`src/rtl/fp_add_sub_pipe.sv`:
```
// rtl/fp_add_sub_pipe.sv - three-stage IEEE-754 add/subtract with valid/ready, RNE, FTZ, flags and tag
module fp_add_sub_pipe #(
    parameter int EXP_BITS  = 8,
    parameter int MANT_BITS = 23,
    parameter int TAG_BITS  = 4
) (
    input  logic                          clk,
    input  logic                          reset,
    input  logic                          in_valid,
    output logic                          in_ready,
    input  logic [EXP_BITS+MANT_BITS:0]   a,
    input  logic [EXP_BITS+MANT_BITS:0]   b,
    input  logic                          operation_select,
    input  logic [TAG_BITS-1:0]           in_tag,
    output logic                          out_valid,
    input  logic                          out_ready,
    output logic [EXP_BITS+MANT_BITS:0]   result,
    output logic [TAG_BITS-1:0]           out_tag,
    output logic [3:0]                    flags
);
    localparam int WIDTH = 1 + EXP_BITS + MANT_BITS;
    localparam int SW    = MANT_BITS + 4;             // hidden + fraction + guard/round/sticky
    localparam int LZW   = $clog2(SW + 1);
    localparam int EW    = EXP_BITS + LZW + 1;        // signed working exponent
    localparam logic [EXP_BITS-1:0] EXP_MAX = {EXP_BITS{1'b1}};
    localparam logic [WIDTH-1:0]    QNAN    = {1'b0, EXP_MAX, 1'b1, {(MANT_BITS-1){1'b0}}};

    function automatic logic [LZW-1:0] lzc(input logic [SW-1:0] v);
        lzc = LZW'(SW);
        for (int i = 0; i < SW; i++)
            if (v[i]) lzc = LZW'(SW - 1 - i);
    endfunction

    // Handshake: each stage loads when empty or when its successor loads
    logic en1, en2, en3;
    logic v1_q, v2_q, out_valid_q;
    assign en3      = ~out_valid_q | out_ready;
    assign en2      = ~v2_q | en3;
    assign en1      = ~v1_q | en2;
    assign in_ready = en1;

    // ---------------- S1: unpack, specials, swap, align ----------------
    logic                  sa, sb, nan_a, nan_b, snan_a, snan_b, inf_a, inf_b, zero_a, zero_b, swap;
    logic [EXP_BITS-1:0]   ea, eb, big_e, small_e, diff;
    logic [MANT_BITS-1:0]  ma, mb;
    logic [SW-1:0]         sig_small, shifted;
    logic                  sp1_d, spnv1_d, sg1_d, sub1_d;
    logic [WIDTH-1:0]      spres1_d;
    logic [EXP_BITS-1:0]   e1_d;
    logic [SW-1:0]         bs1_d, ss1_d;

    assign sa     = a[WIDTH-1];
    assign sb     = b[WIDTH-1] ^ operation_select;
    assign ea     = a[WIDTH-2:MANT_BITS];
    assign eb     = b[WIDTH-2:MANT_BITS];
    assign ma     = a[MANT_BITS-1:0];
    assign mb     = b[MANT_BITS-1:0];
    assign nan_a  = (ea == EXP_MAX) && (ma != '0);
    assign nan_b  = (eb == EXP_MAX) && (mb != '0);
    assign snan_a = nan_a && !ma[MANT_BITS-1];
    assign snan_b = nan_b && !mb[MANT_BITS-1];
    assign inf_a  = (ea == EXP_MAX) && (ma == '0);
    assign inf_b  = (eb == EXP_MAX) && (mb == '0);
    assign zero_a = (ea == '0);                        // subnormals flush to zero here
    assign zero_b = (eb == '0);
    assign swap   = {ea, zero_a ? '0 : ma} < {eb, zero_b ? '0 : mb};

    // Special-value bypass decision and alignment of the smaller operand
    always_comb begin
        sp1_d    = nan_a | nan_b | inf_a | inf_b | (zero_a & zero_b);
        spnv1_d  = 1'b0;
        spres1_d = '0;
        if (nan_a | nan_b) begin
            spres1_d = QNAN;
            spnv1_d  = snan_a | snan_b;
        end else if (inf_a & inf_b) begin
            if (sa != sb) begin
                spres1_d = QNAN;
                spnv1_d  = 1'b1;
            end else begin
                spres1_d = {sa, EXP_MAX, {MANT_BITS{1'b0}}};
            end
        end else if (inf_a) begin
            spres1_d = {sa, EXP_MAX, {MANT_BITS{1'b0}}};
        end else if (inf_b) begin
            spres1_d = {sb, EXP_MAX, {MANT_BITS{1'b0}}};
        end else begin
            spres1_d = {sa & sb, {(WIDTH-1){1'b0}}};
        end

        sg1_d   = swap ? sb : sa;
        sub1_d  = sa ^ sb;
        big_e   = swap ? eb : ea;
        small_e = swap ? ea : eb;
        e1_d    = big_e;
        bs1_d   = {1'b1, swap ? mb : ma, 3'b000};
        sig_small = (swap ? zero_a : zero_b) ? '0 : {1'b1, swap ? ma : mb, 3'b000};
        diff    = big_e - small_e;
        shifted = sig_small >> diff;
        if (32'(diff) >= 32'(SW - 1))
            ss1_d = {{(SW-1){1'b0}}, |sig_small};
        else
            ss1_d = {shifted[SW-1:1], shifted[0] | (|(sig_small & ~({SW{1'b1}} << diff)))};
    end

    logic                 sp1_q, spnv1_q, sg1_q, sub1_q;
    logic [WIDTH-1:0]     spres1_q;
    logic [EXP_BITS-1:0]  e1_q;
    logic [SW-1:0]        bs1_q, ss1_q;
    logic [TAG_BITS-1:0]  tag1_q;

    // S1 register
    always_ff @(posedge clk or negedge reset) begin
        if (!reset) begin
            v1_q <= 1'b0; sp1_q <= 1'b0; spnv1_q <= 1'b0; sg1_q <= 1'b0; sub1_q <= 1'b0;
            spres1_q <= '0; e1_q <= '0; bs1_q <= '0; ss1_q <= '0; tag1_q <= '0;
        end else if (en1) begin
            v1_q <= in_valid;
            if (in_valid) begin
                sp1_q <= sp1_d; spnv1_q <= spnv1_d; sg1_q <= sg1_d; sub1_q <= sub1_d;
                spres1_q <= spres1_d; e1_q <= e1_d; bs1_q <= bs1_d; ss1_q <= ss1_d; tag1_q <= in_tag;
            end
        end
    end

    // ---------------- S2: significand add/subtract ----------------
    logic [SW:0]          sum2_d, sum2_q;
    logic                 sp2_q, spnv2_q, sg2_q;
    logic [WIDTH-1:0]     spres2_q;
    logic [EXP_BITS-1:0]  e2_q;
    logic [TAG_BITS-1:0]  tag2_q;

    assign sum2_d = sub1_q ? ({1'b0, bs1_q} - {1'b0, ss1_q}) : ({1'b0, bs1_q} + {1'b0, ss1_q});

    // S2 register
    always_ff @(posedge clk or negedge reset) begin
        if (!reset) begin
            v2_q <= 1'b0; sp2_q <= 1'b0; spnv2_q <= 1'b0; sg2_q <= 1'b0;
            spres2_q <= '0; e2_q <= '0; sum2_q <= '0; tag2_q <= '0;
        end else if (en2) begin
            v2_q <= v1_q;
            if (v1_q) begin
                sp2_q <= sp1_q; spnv2_q <= spnv1_q; sg2_q <= sg1_q;
                spres2_q <= spres1_q; e2_q <= e1_q; sum2_q <= sum2_d; tag2_q <= tag1_q;
            end
        end
    end

    // ---------------- S3: normalise, round, pack, flag ----------------
    logic [SW-1:0]          norm;
    logic [LZW-1:0]         lz;
    logic [EW-1:0]          exp_w, exp_r;
    logic [MANT_BITS+1:0]   rnd;
    logic [MANT_BITS-1:0]   mant;
    logic                   rup, nx;
    logic [WIDTH-1:0]       result_d;
    logic [3:0]             flags_d;

    // Normalisation, round-to-nearest-even and exception packing
    always_comb begin
        lz = lzc(sum2_q[SW-1:0]);
        if (sum2_q[SW]) begin
            norm  = {sum2_q[SW:2], sum2_q[1] | sum2_q[0]};
            exp_w = EW'(e2_q) + EW'(1);
        end else begin
            norm  = sum2_q[SW-1:0] << lz;
            exp_w = EW'(e2_q) - EW'(lz);
        end
        rup = norm[2] & (norm[1] | norm[0] | norm[3]);
        nx  = |norm[2:0];
        rnd = {1'b0, norm[SW-1:3]} + (MANT_BITS+2)'(rup);
        if (rnd[MANT_BITS+1]) begin
            exp_r = exp_w + EW'(1);
            mant  = rnd[MANT_BITS:1];
        end else begin
            exp_r = exp_w;
            mant  = rnd[MANT_BITS-1:0];
        end

        result_d = {sg2_q, exp_r[EXP_BITS-1:0], mant};
        flags_d  = {3'b000, nx};
        if (sp2_q) begin
            result_d = spres2_q;
            flags_d  = {spnv2_q, 3'b000};
        end else if (sum2_q == '0) begin
            result_d = '0;
            flags_d  = 4'b0000;
        end else if (!exp_r[EW-1] && (exp_r >= EW'(EXP_MAX))) begin
            result_d = {sg2_q, EXP_MAX, {MANT_BITS{1'b0}}};
            flags_d  = 4'b0101;
        end else if (exp_r[EW-1] || (exp_r == '0)) begin
            result_d = {sg2_q, {(WIDTH-1){1'b0}}};
            flags_d  = 4'b0011;
        end
    end

    logic [WIDTH-1:0]    result_q;
    logic [TAG_BITS-1:0] tag_q;
    logic [3:0]          flags_q;

    // Output register; holds while the consumer stalls
    always_ff @(posedge clk or negedge reset) begin
        if (!reset) begin
            out_valid_q <= 1'b0; result_q <= '0; tag_q <= '0; flags_q <= '0;
        end else if (en3) begin
            out_valid_q <= v2_q;
            if (v2_q) begin
                result_q <= result_d; tag_q <= tag2_q; flags_q <= flags_d;
            end
        end
    end

    assign out_valid = out_valid_q;
    assign result    = result_q;
    assign out_tag   = tag_q;
    assign flags     = flags_q;
endmodule

```
`config.mk`:
```
export PLATFORM = asap7
export DESIGN_NAME = fp_add_sub_pipe
export DESIGN_NICKNAME = d
export VERILOG_FILES = /design/src/rtl/fp_add_sub_pipe.sv
export SDC_FILE = /design/constraint.sdc
export NUM_CORES = 1
export LEC_CHECK = 0
export ABC_AREA = 1
export BUFFER_PORTS_ARGS = -buffer_cell BUFx2_ASAP7_75t_R
export CAP_MARGIN = 40
export CORE_MARGIN = 1.2
export CORE_UTILIZATION = 45
export CORNER = TC
export CTS_CLUSTER_DIAMETER = 15
export CTS_CLUSTER_SIZE = 25
export DETAILED_ROUTE_END_ITERATION = 10
export GPL_TIMING_DRIVEN = 0
export PLACE_DENSITY = 0.7
export SLEW_MARGIN = 20
export SYNTH_ARGS = -nofsm -noshare
export SYNTH_HDL_FRONTEND = slang
export SYNTH_SLANG_ARGS = --single-unit
```
`constraint.sdc`:
```
# times in ps, capacitances in fF
create_clock -name clk -period 1225 [get_ports clk]
set_input_delay 122.5 -clock clk [delete_from_list [all_inputs] [get_ports clk]]
set_output_delay 122.5 -clock clk [all_outputs]
set_load 5 [all_outputs]
```
==> summary.txt, run 1 <==
Multi-input combinational cell area: 192 um2
Synth top area share: 0.214
Global-route wire length before repair: 10900 um
Max_slew headroom: 0.614
Register area share after synthesis: 0.214
Number of global-route vias before repair: 20100
DRT antenna net count: 0
Setup crit end kind: flop
Num ports: 115
Ranking of synthesized cells by area: DFFASRHQNx1 21%, OAI21x1 11%, NOR2x1 10%
Area of the die: 752 um2
Root buf cell: BUFx8
Iter 0 DRT Violations: 392
Cell Area, Placed: 303 um2
Crit-path max FO: 10
Startpoint Class: flop
Slew @ Worst Pin: 123 ps
Worst R2R Path Depth: 30
Setup CP Type: reg2reg
DPL Wire Length: 5950 um
Ratio of cells with drive above 1 in the final layout: 0.219
Crit path capture: result[18]
Fin area: 312 um2
Worst Path Required: 1286 ps
Setup TNS: 0 ps
Reg-to-Reg Start: sum2_q[9]
Final hold vios: 0
# nets final: 2823
CTS Buf Count: 17
Yosys warning count: 1
Clock latency on the worst-skew pair: 83 ps
Input/output buffers: 113
# placed instances: 2911
CTS tree: built
Pre-antenna DRT Iters: 6
Setup bufs post-CTS: 0
Commonest non-fill, non-tap cell in the layout: INVx1
Die width: 27.4 um
Maximum VDD drop: 1990 uV
Tmin final: 874 ps
Clock sink total: 159
Post-CTS resize count: 0
Largest net degree at the start of global routing: 60
RR Endpoint: result[18]
Initial core utilization: 0.455
Max-Cap Viols: 0
Synth-to-layout area growth: 10.8%
Yosys reg bits: 159
Slowest library cell on the worst path: DFFASRHQNx1
Via count: 22200
Pwr dens: 4520 nW/um2
Status: completed
RePlAce Congestion: 0.600
Gate Count Post-Synth: 2454
Clock Tree Buf Depth: 2
Setup-failing EPs final: 0
Async SR Flop Fraction: 1.00
FF/Latch Area: 60.3 um2
Worst setup path startpoint: sum2_q[9]
Leakage: 0.221 uW
Vias per inst: 7.55
Most frequent cells in the layout: 335 x INVx1, 322 x NOR2x1, 258 x OAI21x1, 256 x AO21x1, 212 x AOI21x1
Area of the core: 620 um2
Synth cell types: 52
RSZ-0062 raised after global routing: no
N_diodes: 0
Drt drc: 0
Yosys top cell by area: DFFASRHQNx1
Main synth FF type: DFFASRHQNx1
Synth Cell Area: 282 um2
Mean Syn Cell Area: 0.115 um2
Clk pin slew, worst setup/hold paths: 16 ps
Fmax: 1.14 GHz
Total grt overflow: 0
Post-Route Skew: 9.78 ps
Post-Layout Cell Count: 2943
H-tree level count: 4
Slew Limit Fails: 0
Period utilisation layout: 0.713
Filler Cells Inserted: 3196
Die height: 27.4 um
Arr. time, crit path: 934 ps
Routed WL per cell: 2.40 um
Standard-cell rows: 92
GRT Resource Usage Total: 0.112
Hold Path Class: in2async
Hold-fix buffers, CTS: 0
WL final: 7070 um
R2r setup slk: 351 ps
CP max stage delay: 56 ps
==> area by class of cell <==
cell class                 count  share of cell area
timing repair buffer         115              0.0294
buffer                       142              0.0442
inverter                     352              0.0506
sequential                   159               0.193
multi-input combinational   1800               0.615
tie                          159              0.0223
clock inverter                14              0.0109
tap                          184              0.0172
clock buffer                  18              0.0176
==> cell families after synthesis <==
| kind of cell | Yosys count | synth area share |
|---|---|---|
| AND/OR/NAND/NOR | 843 | 0.294 |
| XOR/XNOR | 72 | 0.0410 |
| other | 1 | 0.000155 |
| adder cells (fa/ha/maj) | 19 | 0.00988 |
| flip-flops | 159 | 0.214 |
| AO/OA/AOI/OAI | 866 | 0.336 |
| buffers and inverters | 494 | 0.105 |
==> where the power goes <==
group / internal (uW) / leakage (uW) / switching (uW)
clock network: 105 / 0.0112 / 83.2
logic: 384 / 0.183 / 624
registers: 190 / 0.0268 / 25.5
==> how the worst min path moves through the flow <==
| stage | startpoint | end | slack [ps] | cells after the start |
|---|---|---|---|---|
| 5_1_grt | out_ready | out_valid | 45 | 2 |
| 3_5_place_dp | spres2_q[22] | spres2_q[22] | 59 | 1 |
| 3_3_place_gp | spres2_q[22] | spres2_q[22] | 58 | 1 |
| 4_1_cts | out_ready | out_valid | 44 | 2 |
| 6_report | reset | result[18] | 46 | 1 |
| 2_1_floorplan | spres2_q[22] | spres2_q[22] | 54 | 1 |
==> worst max-delay path, delay by kind of cell, from the launching register on <==
| family | cells | cell delay, ps |
|---|---|---|
| AND/OR/NAND/NOR | 9 | 215 |
| adder cells (fa/ha/maj) | 2 | 63 |
| XOR/XNOR | 2 | 69 |
| buffers and inverters | 8 | 190 |
| AO/OA/AOI/OAI | 9 | 236 |
| flip-flops | 1 | 56 |
==> synthesized netlist by cell type, types with 4 or more instances <==
| library cell | n |
|---|---|
| XOR2x2 | 54 |
| AND4x1 | 12 |
| NAND3x2 | 4 |
| BUFx4f | 6 |
| AND3x1 | 45 |
| AOI22x1 | 17 |
| MAJx2 | 15 |
| FAx1 | 4 |
| BUFx3 | 17 |
| INVx1 | 335 |
| OR2x2 | 7 |
| AO221x1 | 15 |
| AOI21x1 | 212 |
| NAND3x1 | 67 |
| NAND2x2 | 15 |
| AOI211x1 | 5 |
| BUFx12f | 7 |
| OAI22x1 | 11 |
| AO22x1 | 9 |
| NAND2x1 | 204 |
| AND2x2 | 100 |
| OA21x2 | 60 |
| NOR3x1 | 14 |
| AO21x1 | 256 |
| OR4x1 | 6 |
| OAI21x1 | 258 |
| BUFx2 | 87 |
| INVx2 | 11 |
| DFFASRHQNx1 | 159 |
| OR3x1 | 23 |
| BUFx6f | 18 |
| OA211x2 | 7 |
| NOR2x2 | 12 |
| AND5x1 | 7 |
| XNOR2x2 | 17 |
| AO32x1 | 11 |
| NOR2x1 | 322 |
| BUFx5 | 7 |
==> registers in the layout, indices dropped and copies added (netlist names), 3 cells and up <==
| register | flops |
|---|---|
| flags | 4 |
| spres1_q | 3 |
| bs1_q | 24 |
| out_tag | 4 |
| e1_q | 8 |
| result | 32 |
| tag1_q | 4 |
| sum2_q | 28 |
| spres2_q | 3 |
| tag2_q | 4 |
| e2_q | 8 |
| ss1_q | 27 |
==> per-stage QoR <==
stage / hold slack, ps / setup WS, ps / util / power (uW)
floorplan: 54.0 / 432 / - / 1080
global placement: 58.4 / 361 / 0.488 / 1210
detailed placement: 58.8 / 353 / 0.490 / 1220
CTS: 44.4 / 364 / 0.504 / 1410
global route: 44.6 / 326 / 0.504 / 1460
finish: 45.7 / 351 / 0.504 / 1410
==> routing by layer <==
metal | wire, um | vias to the layer above | track usage
M4 | 675 | 106 | 0.0231
M6 | 0 | 0 | 0
M3 | 3760 | 1329 | 0.251
M5 | 110 | 0 | 0.0157
M7 | 0 | - | 0
M1 | - | 8496 | -
M2 | 2520 | 12300 | 0.247
No activity file was read; power rests on OpenSTA's default activity.
==> run 2, diff against run 1 <==
- ABC_AREA: 1 -> 0
- clock period: 1225 -> 880 ps (I/O delays scaled with it)
==> summary.txt, run 2 <==
Status: completed
Int Power: 908 uW (+34%)
Via count: 21800 (-1.8%)
Crit-path max FO: 10 (unchanged)
Fmax: 1.17 GHz (+1.8%)
Num ports: 115 (unchanged)
Standard-cell rows: 86 (-6.5%)
Largest net degree at the start of global routing: 72 (+20%)
Max reg flops: 32 (unchanged)
Async SR Flop Fraction: 1.00 (unchanged)
Setup crit end kind: flop
RePlAce Congestion: 0.676 (+13%)
Clock sink total: 159 (unchanged)
Top Family by Delay on Critical Path: compound AO/OA/AOI/OAI gates
Cell Area, Placed: 273 um2 (-10%)
Clk pin slew, worst setup/hold paths: 14 ps (-2 ps)
Synth cell count leaders: 195 x AO21x1, 187 x INVx1, 159 x DFFASRHQNx1
Worst setup path startpoint: sum2_q[6]
WL final: 6990 um (-1.0%)
Wl on M2: 2260 um (-10%)
Reg-to-Reg Start: sum2_q[6]
Die height: 26.0 um (-5.1%)
Final hold slack: 18.1 ps (-27.6 ps)
Synth top area share: 0.240 (+0.0259)
Main synth FF type: DFFASRHQNx1
CTS tree: built
Crit path buf inv count: 5 (-3)
Initial core utilization: 0.460 (+0.00497)
Pre-antenna DRT Iters: 4 (-2)
Drt drc: 0 (unchanged)
Final hold vios: 0 (unchanged)
M4 Wirelength: 845 um (+25%)
Synth Cell Area: 251 um2 (-11%)
Gate Count Post-Synth: 2083 (-15%)
Global-route wire length before repair: 10500 um (-3.1%)
Startpoint Class: flop
Hold Path Class: in2async
Number of global-route vias before repair: 19300 (-4.1%)
Ratio of cells with drive above 1 in the final layout: 0.388 (+0.169)
Combinational share of power: 0.649 (-0.065)
Area of the core: 547 um2 (-12%)
Slew Limit Fails: 0 (unchanged)
Tmin final: 858 ps (-15.8 ps)
Net switching fraction of the power: 0.444 (-0.0747)
Commonest non-fill, non-tap cell in the layout: BUFx2
Synth cell types: 54 (+3.8%)
Clock power frac: 0.155 (+0.022)
Critical path depth: 26 (-13%)
CP max stage delay: 57 ps (about the same)
Filler Cells Inserted: 2839 (-11%)
Fin area: 281 um2 (-9.9%)
RSZ-0062 raised after global routing: no
Slowest library cell on the worst path: DFFASRHQNx1
Worst Path Required: 940 ps (-346 ps)
Register area share after synthesis: 0.240 (+0.0259)
Iter 0 DRT Violations: 663 (+69%)
Clock Tree Buf Depth: 2 (unchanged)
M3 WL post-DR: 3590 um (-4.5%)
Yosys top cell by area: DFFASRHQNx1
Total grt overflow: 0 (unchanged)
DRT antenna net count: 0 (unchanged)
Mean Syn Cell Area: 0.121 um2 (+5.1%)
Worst R2R Path Depth: 26 (-13%)
# nets final: 2458 (-13%)
Slew @ Worst Pin: 98.3 ps (-25.2 ps)
H-tree level count: 4 (unchanged)
Routed WL per cell: 2.72 um (+14%)
Ranking of synthesized cells by area: DFFASRHQNx1 24%, AO21x1 6.8%, OA211x2 5.6%
Setup ws final: 22.1 ps (-329 ps)
Most frequent cells in the layout: 236 x BUFx2, 195 x AO21x1, 186 x INVx1, 159 x DFFASRHQNx1, 159 x TIEHIx1
DPL Wire Length: 5770 um (-3.0%)
Root buf cell: BUFx8
Vias per inst: 8.51 (+13%)
Synth-to-layout area growth: 11.9%
Die width: 26.0 um (-5.1%)
Crit-path most repeated cell: AO21x1
Pwr dens: 5800 nW/um2 (+28%)
Input/output buffers: 112 (-0.88%)
Pre-CTS WS: -34.8 ps (-388 ps)
Max-Cap Viols: 0 (unchanged)
N_diodes: 0 (unchanged)
Post-Route Skew: 9.93 ps (+0.154 ps)
Yosys warning count: 1 (unchanged)
Setup CP Type: reg2reg
Setup TNS: 0 ps (unchanged)
Setup-failing EPs final: 0 (unchanged)
Arr. time, crit path: 918 ps (-17 ps)
GRT Resource Usage Total: 0.122 (+0.0105)
Maximum VDD drop: 2710 uV (+36%)
Period utilisation layout: 0.975 (+0.262)
Leakage: 0.215 uW (-2.7%)
Max_slew headroom: 0.693 (+0.0787)
Area of the die: 678 um2 (-9.9%)
Sequential power share: 0.195 (+0.042)
Clock latency on the worst-skew pair: 84 ps (about the same)
Yosys reg bits: 159 (unchanged)
Most common cell in the netlist: AO21x1
CTS Buf Count: 17 (unchanged)
Switching Power: 725 uW (-0.94%)
run 2: changes by cell type in the layout (fill, tap and decap cells not counted), sizes merged, moves of 75 or more:
cell / change
NOR2: -281
INV: -164
OAI21: -192
OR3: +75
OA211: +114
AOI21: -140
run 2: through the flow:
step | std cells | total power, uW | util
2_1_floorplan | 2241 | 1200 | -
3_3_place_gp | 2525 | 1360 | 0.497
3_5_place_dp | 2527 | 1370 | 0.498
4_1_cts | 2561 | 1620 | 0.514
5_1_grt | 2566 | 1680 | 0.515
6_report | 2566 | 1630 | 0.515
run 2: timing repair:
action / CTS / global route
hold endpoints to repair: 0 / 9
resized for setup: 1 / 1
hold buffers: 0 / 1
pin swaps: 0 / 3
endpoints found under the setup margin: 31 / 26
setup buffers: 3 / 5
run 2: area by class of cell:
| class | count | area, um2 | area share |
|---|---|---|---|
| inverter | 187 | 8.21 | 0.0292 |
| clock buffer | 20 | 5.76 | 0.0205 |
| buffer | 145 | 11.4 | 0.0405 |
| clock inverter | 12 | 2.43 | 0.00865 |
| tap | 172 | 5.02 | 0.0178 |
| tie | 159 | 6.95 | 0.0247 |
| multi-input combinational | 1589 | 171 | 0.609 |
| sequential | 159 | 60.3 | 0.214 |
| timing repair buffer | 123 | 9.89 | 0.0351 |
run 2: kinds of logic after synthesis:
kind of cell / Yosys count / synth area share
fa+ha+maj: 40 / 0.0220
other cells: 1 / 0.000174
compound gates: 758 / 0.346
xor+xnor: 88 / 0.0561
buf+inv: 334 / 0.0784
simple gates: 703 / 0.257
flops: 159 / 0.240
run 2: final timing paths:
kind / endpoint / slack (ps)
worst min-delay path: result[18] / 18
worst max register to register: result[29] / 22
worst max-delay path: result[29] / 22
worst min register to register: flags[2] / 56
max in group asynchronous: tag1_q[1] / 715
min in group clk: tag1_q[3] / 26
run 2: worst reg2reg max path: stages, from the launching register on:
cell and delay (ps):
DFFASRHQNx1 57, BUFx4f 26, INVx1 17, AO21x1 24, AO221x1 32, AO221x1 37
AO21x1 32, BUFx4f 29, AO21x1 32, FAx1 33, INVx1 23, FAx1 36
XNOR2x2 45, AO21x1 22, XNOR2x2 33, OR2x2 28, AO21x1 31, NOR2x1 15
AND4x1 31, AND4x1 31, AND4x1 40, XOR2x2 33, AO221x1 35, OA31x2 33
OA21x2 27, BUFx2 33, AOI22x1 23
run 2: layer usage:
layer | GRT usage | share of wire | vias to the layer above
M1 | - | - | 7963
M2 | 0.265 | 0.32 | 11900
M3 | 0.262 | 0.51 | 1777
M4 | 0.0286 | 0.12 | 190
M5 | 0.0370 | 0.042 | 0
M6 | 0 | 0 | 0
M7 | 0 | 0 | -
run 2: power by group through the flow:
stage | Sequential [uW] | Combinational [uW] | Clock (uW)
detailed placement | 326 | 1040 | 0
global placement | 326 | 1030 | 0
CTS | 320 | 1050 | 255
global route | 322 | 1100 | 263
floorplan | 316 | 882 | 0
finish | 319 | 1060 | 254
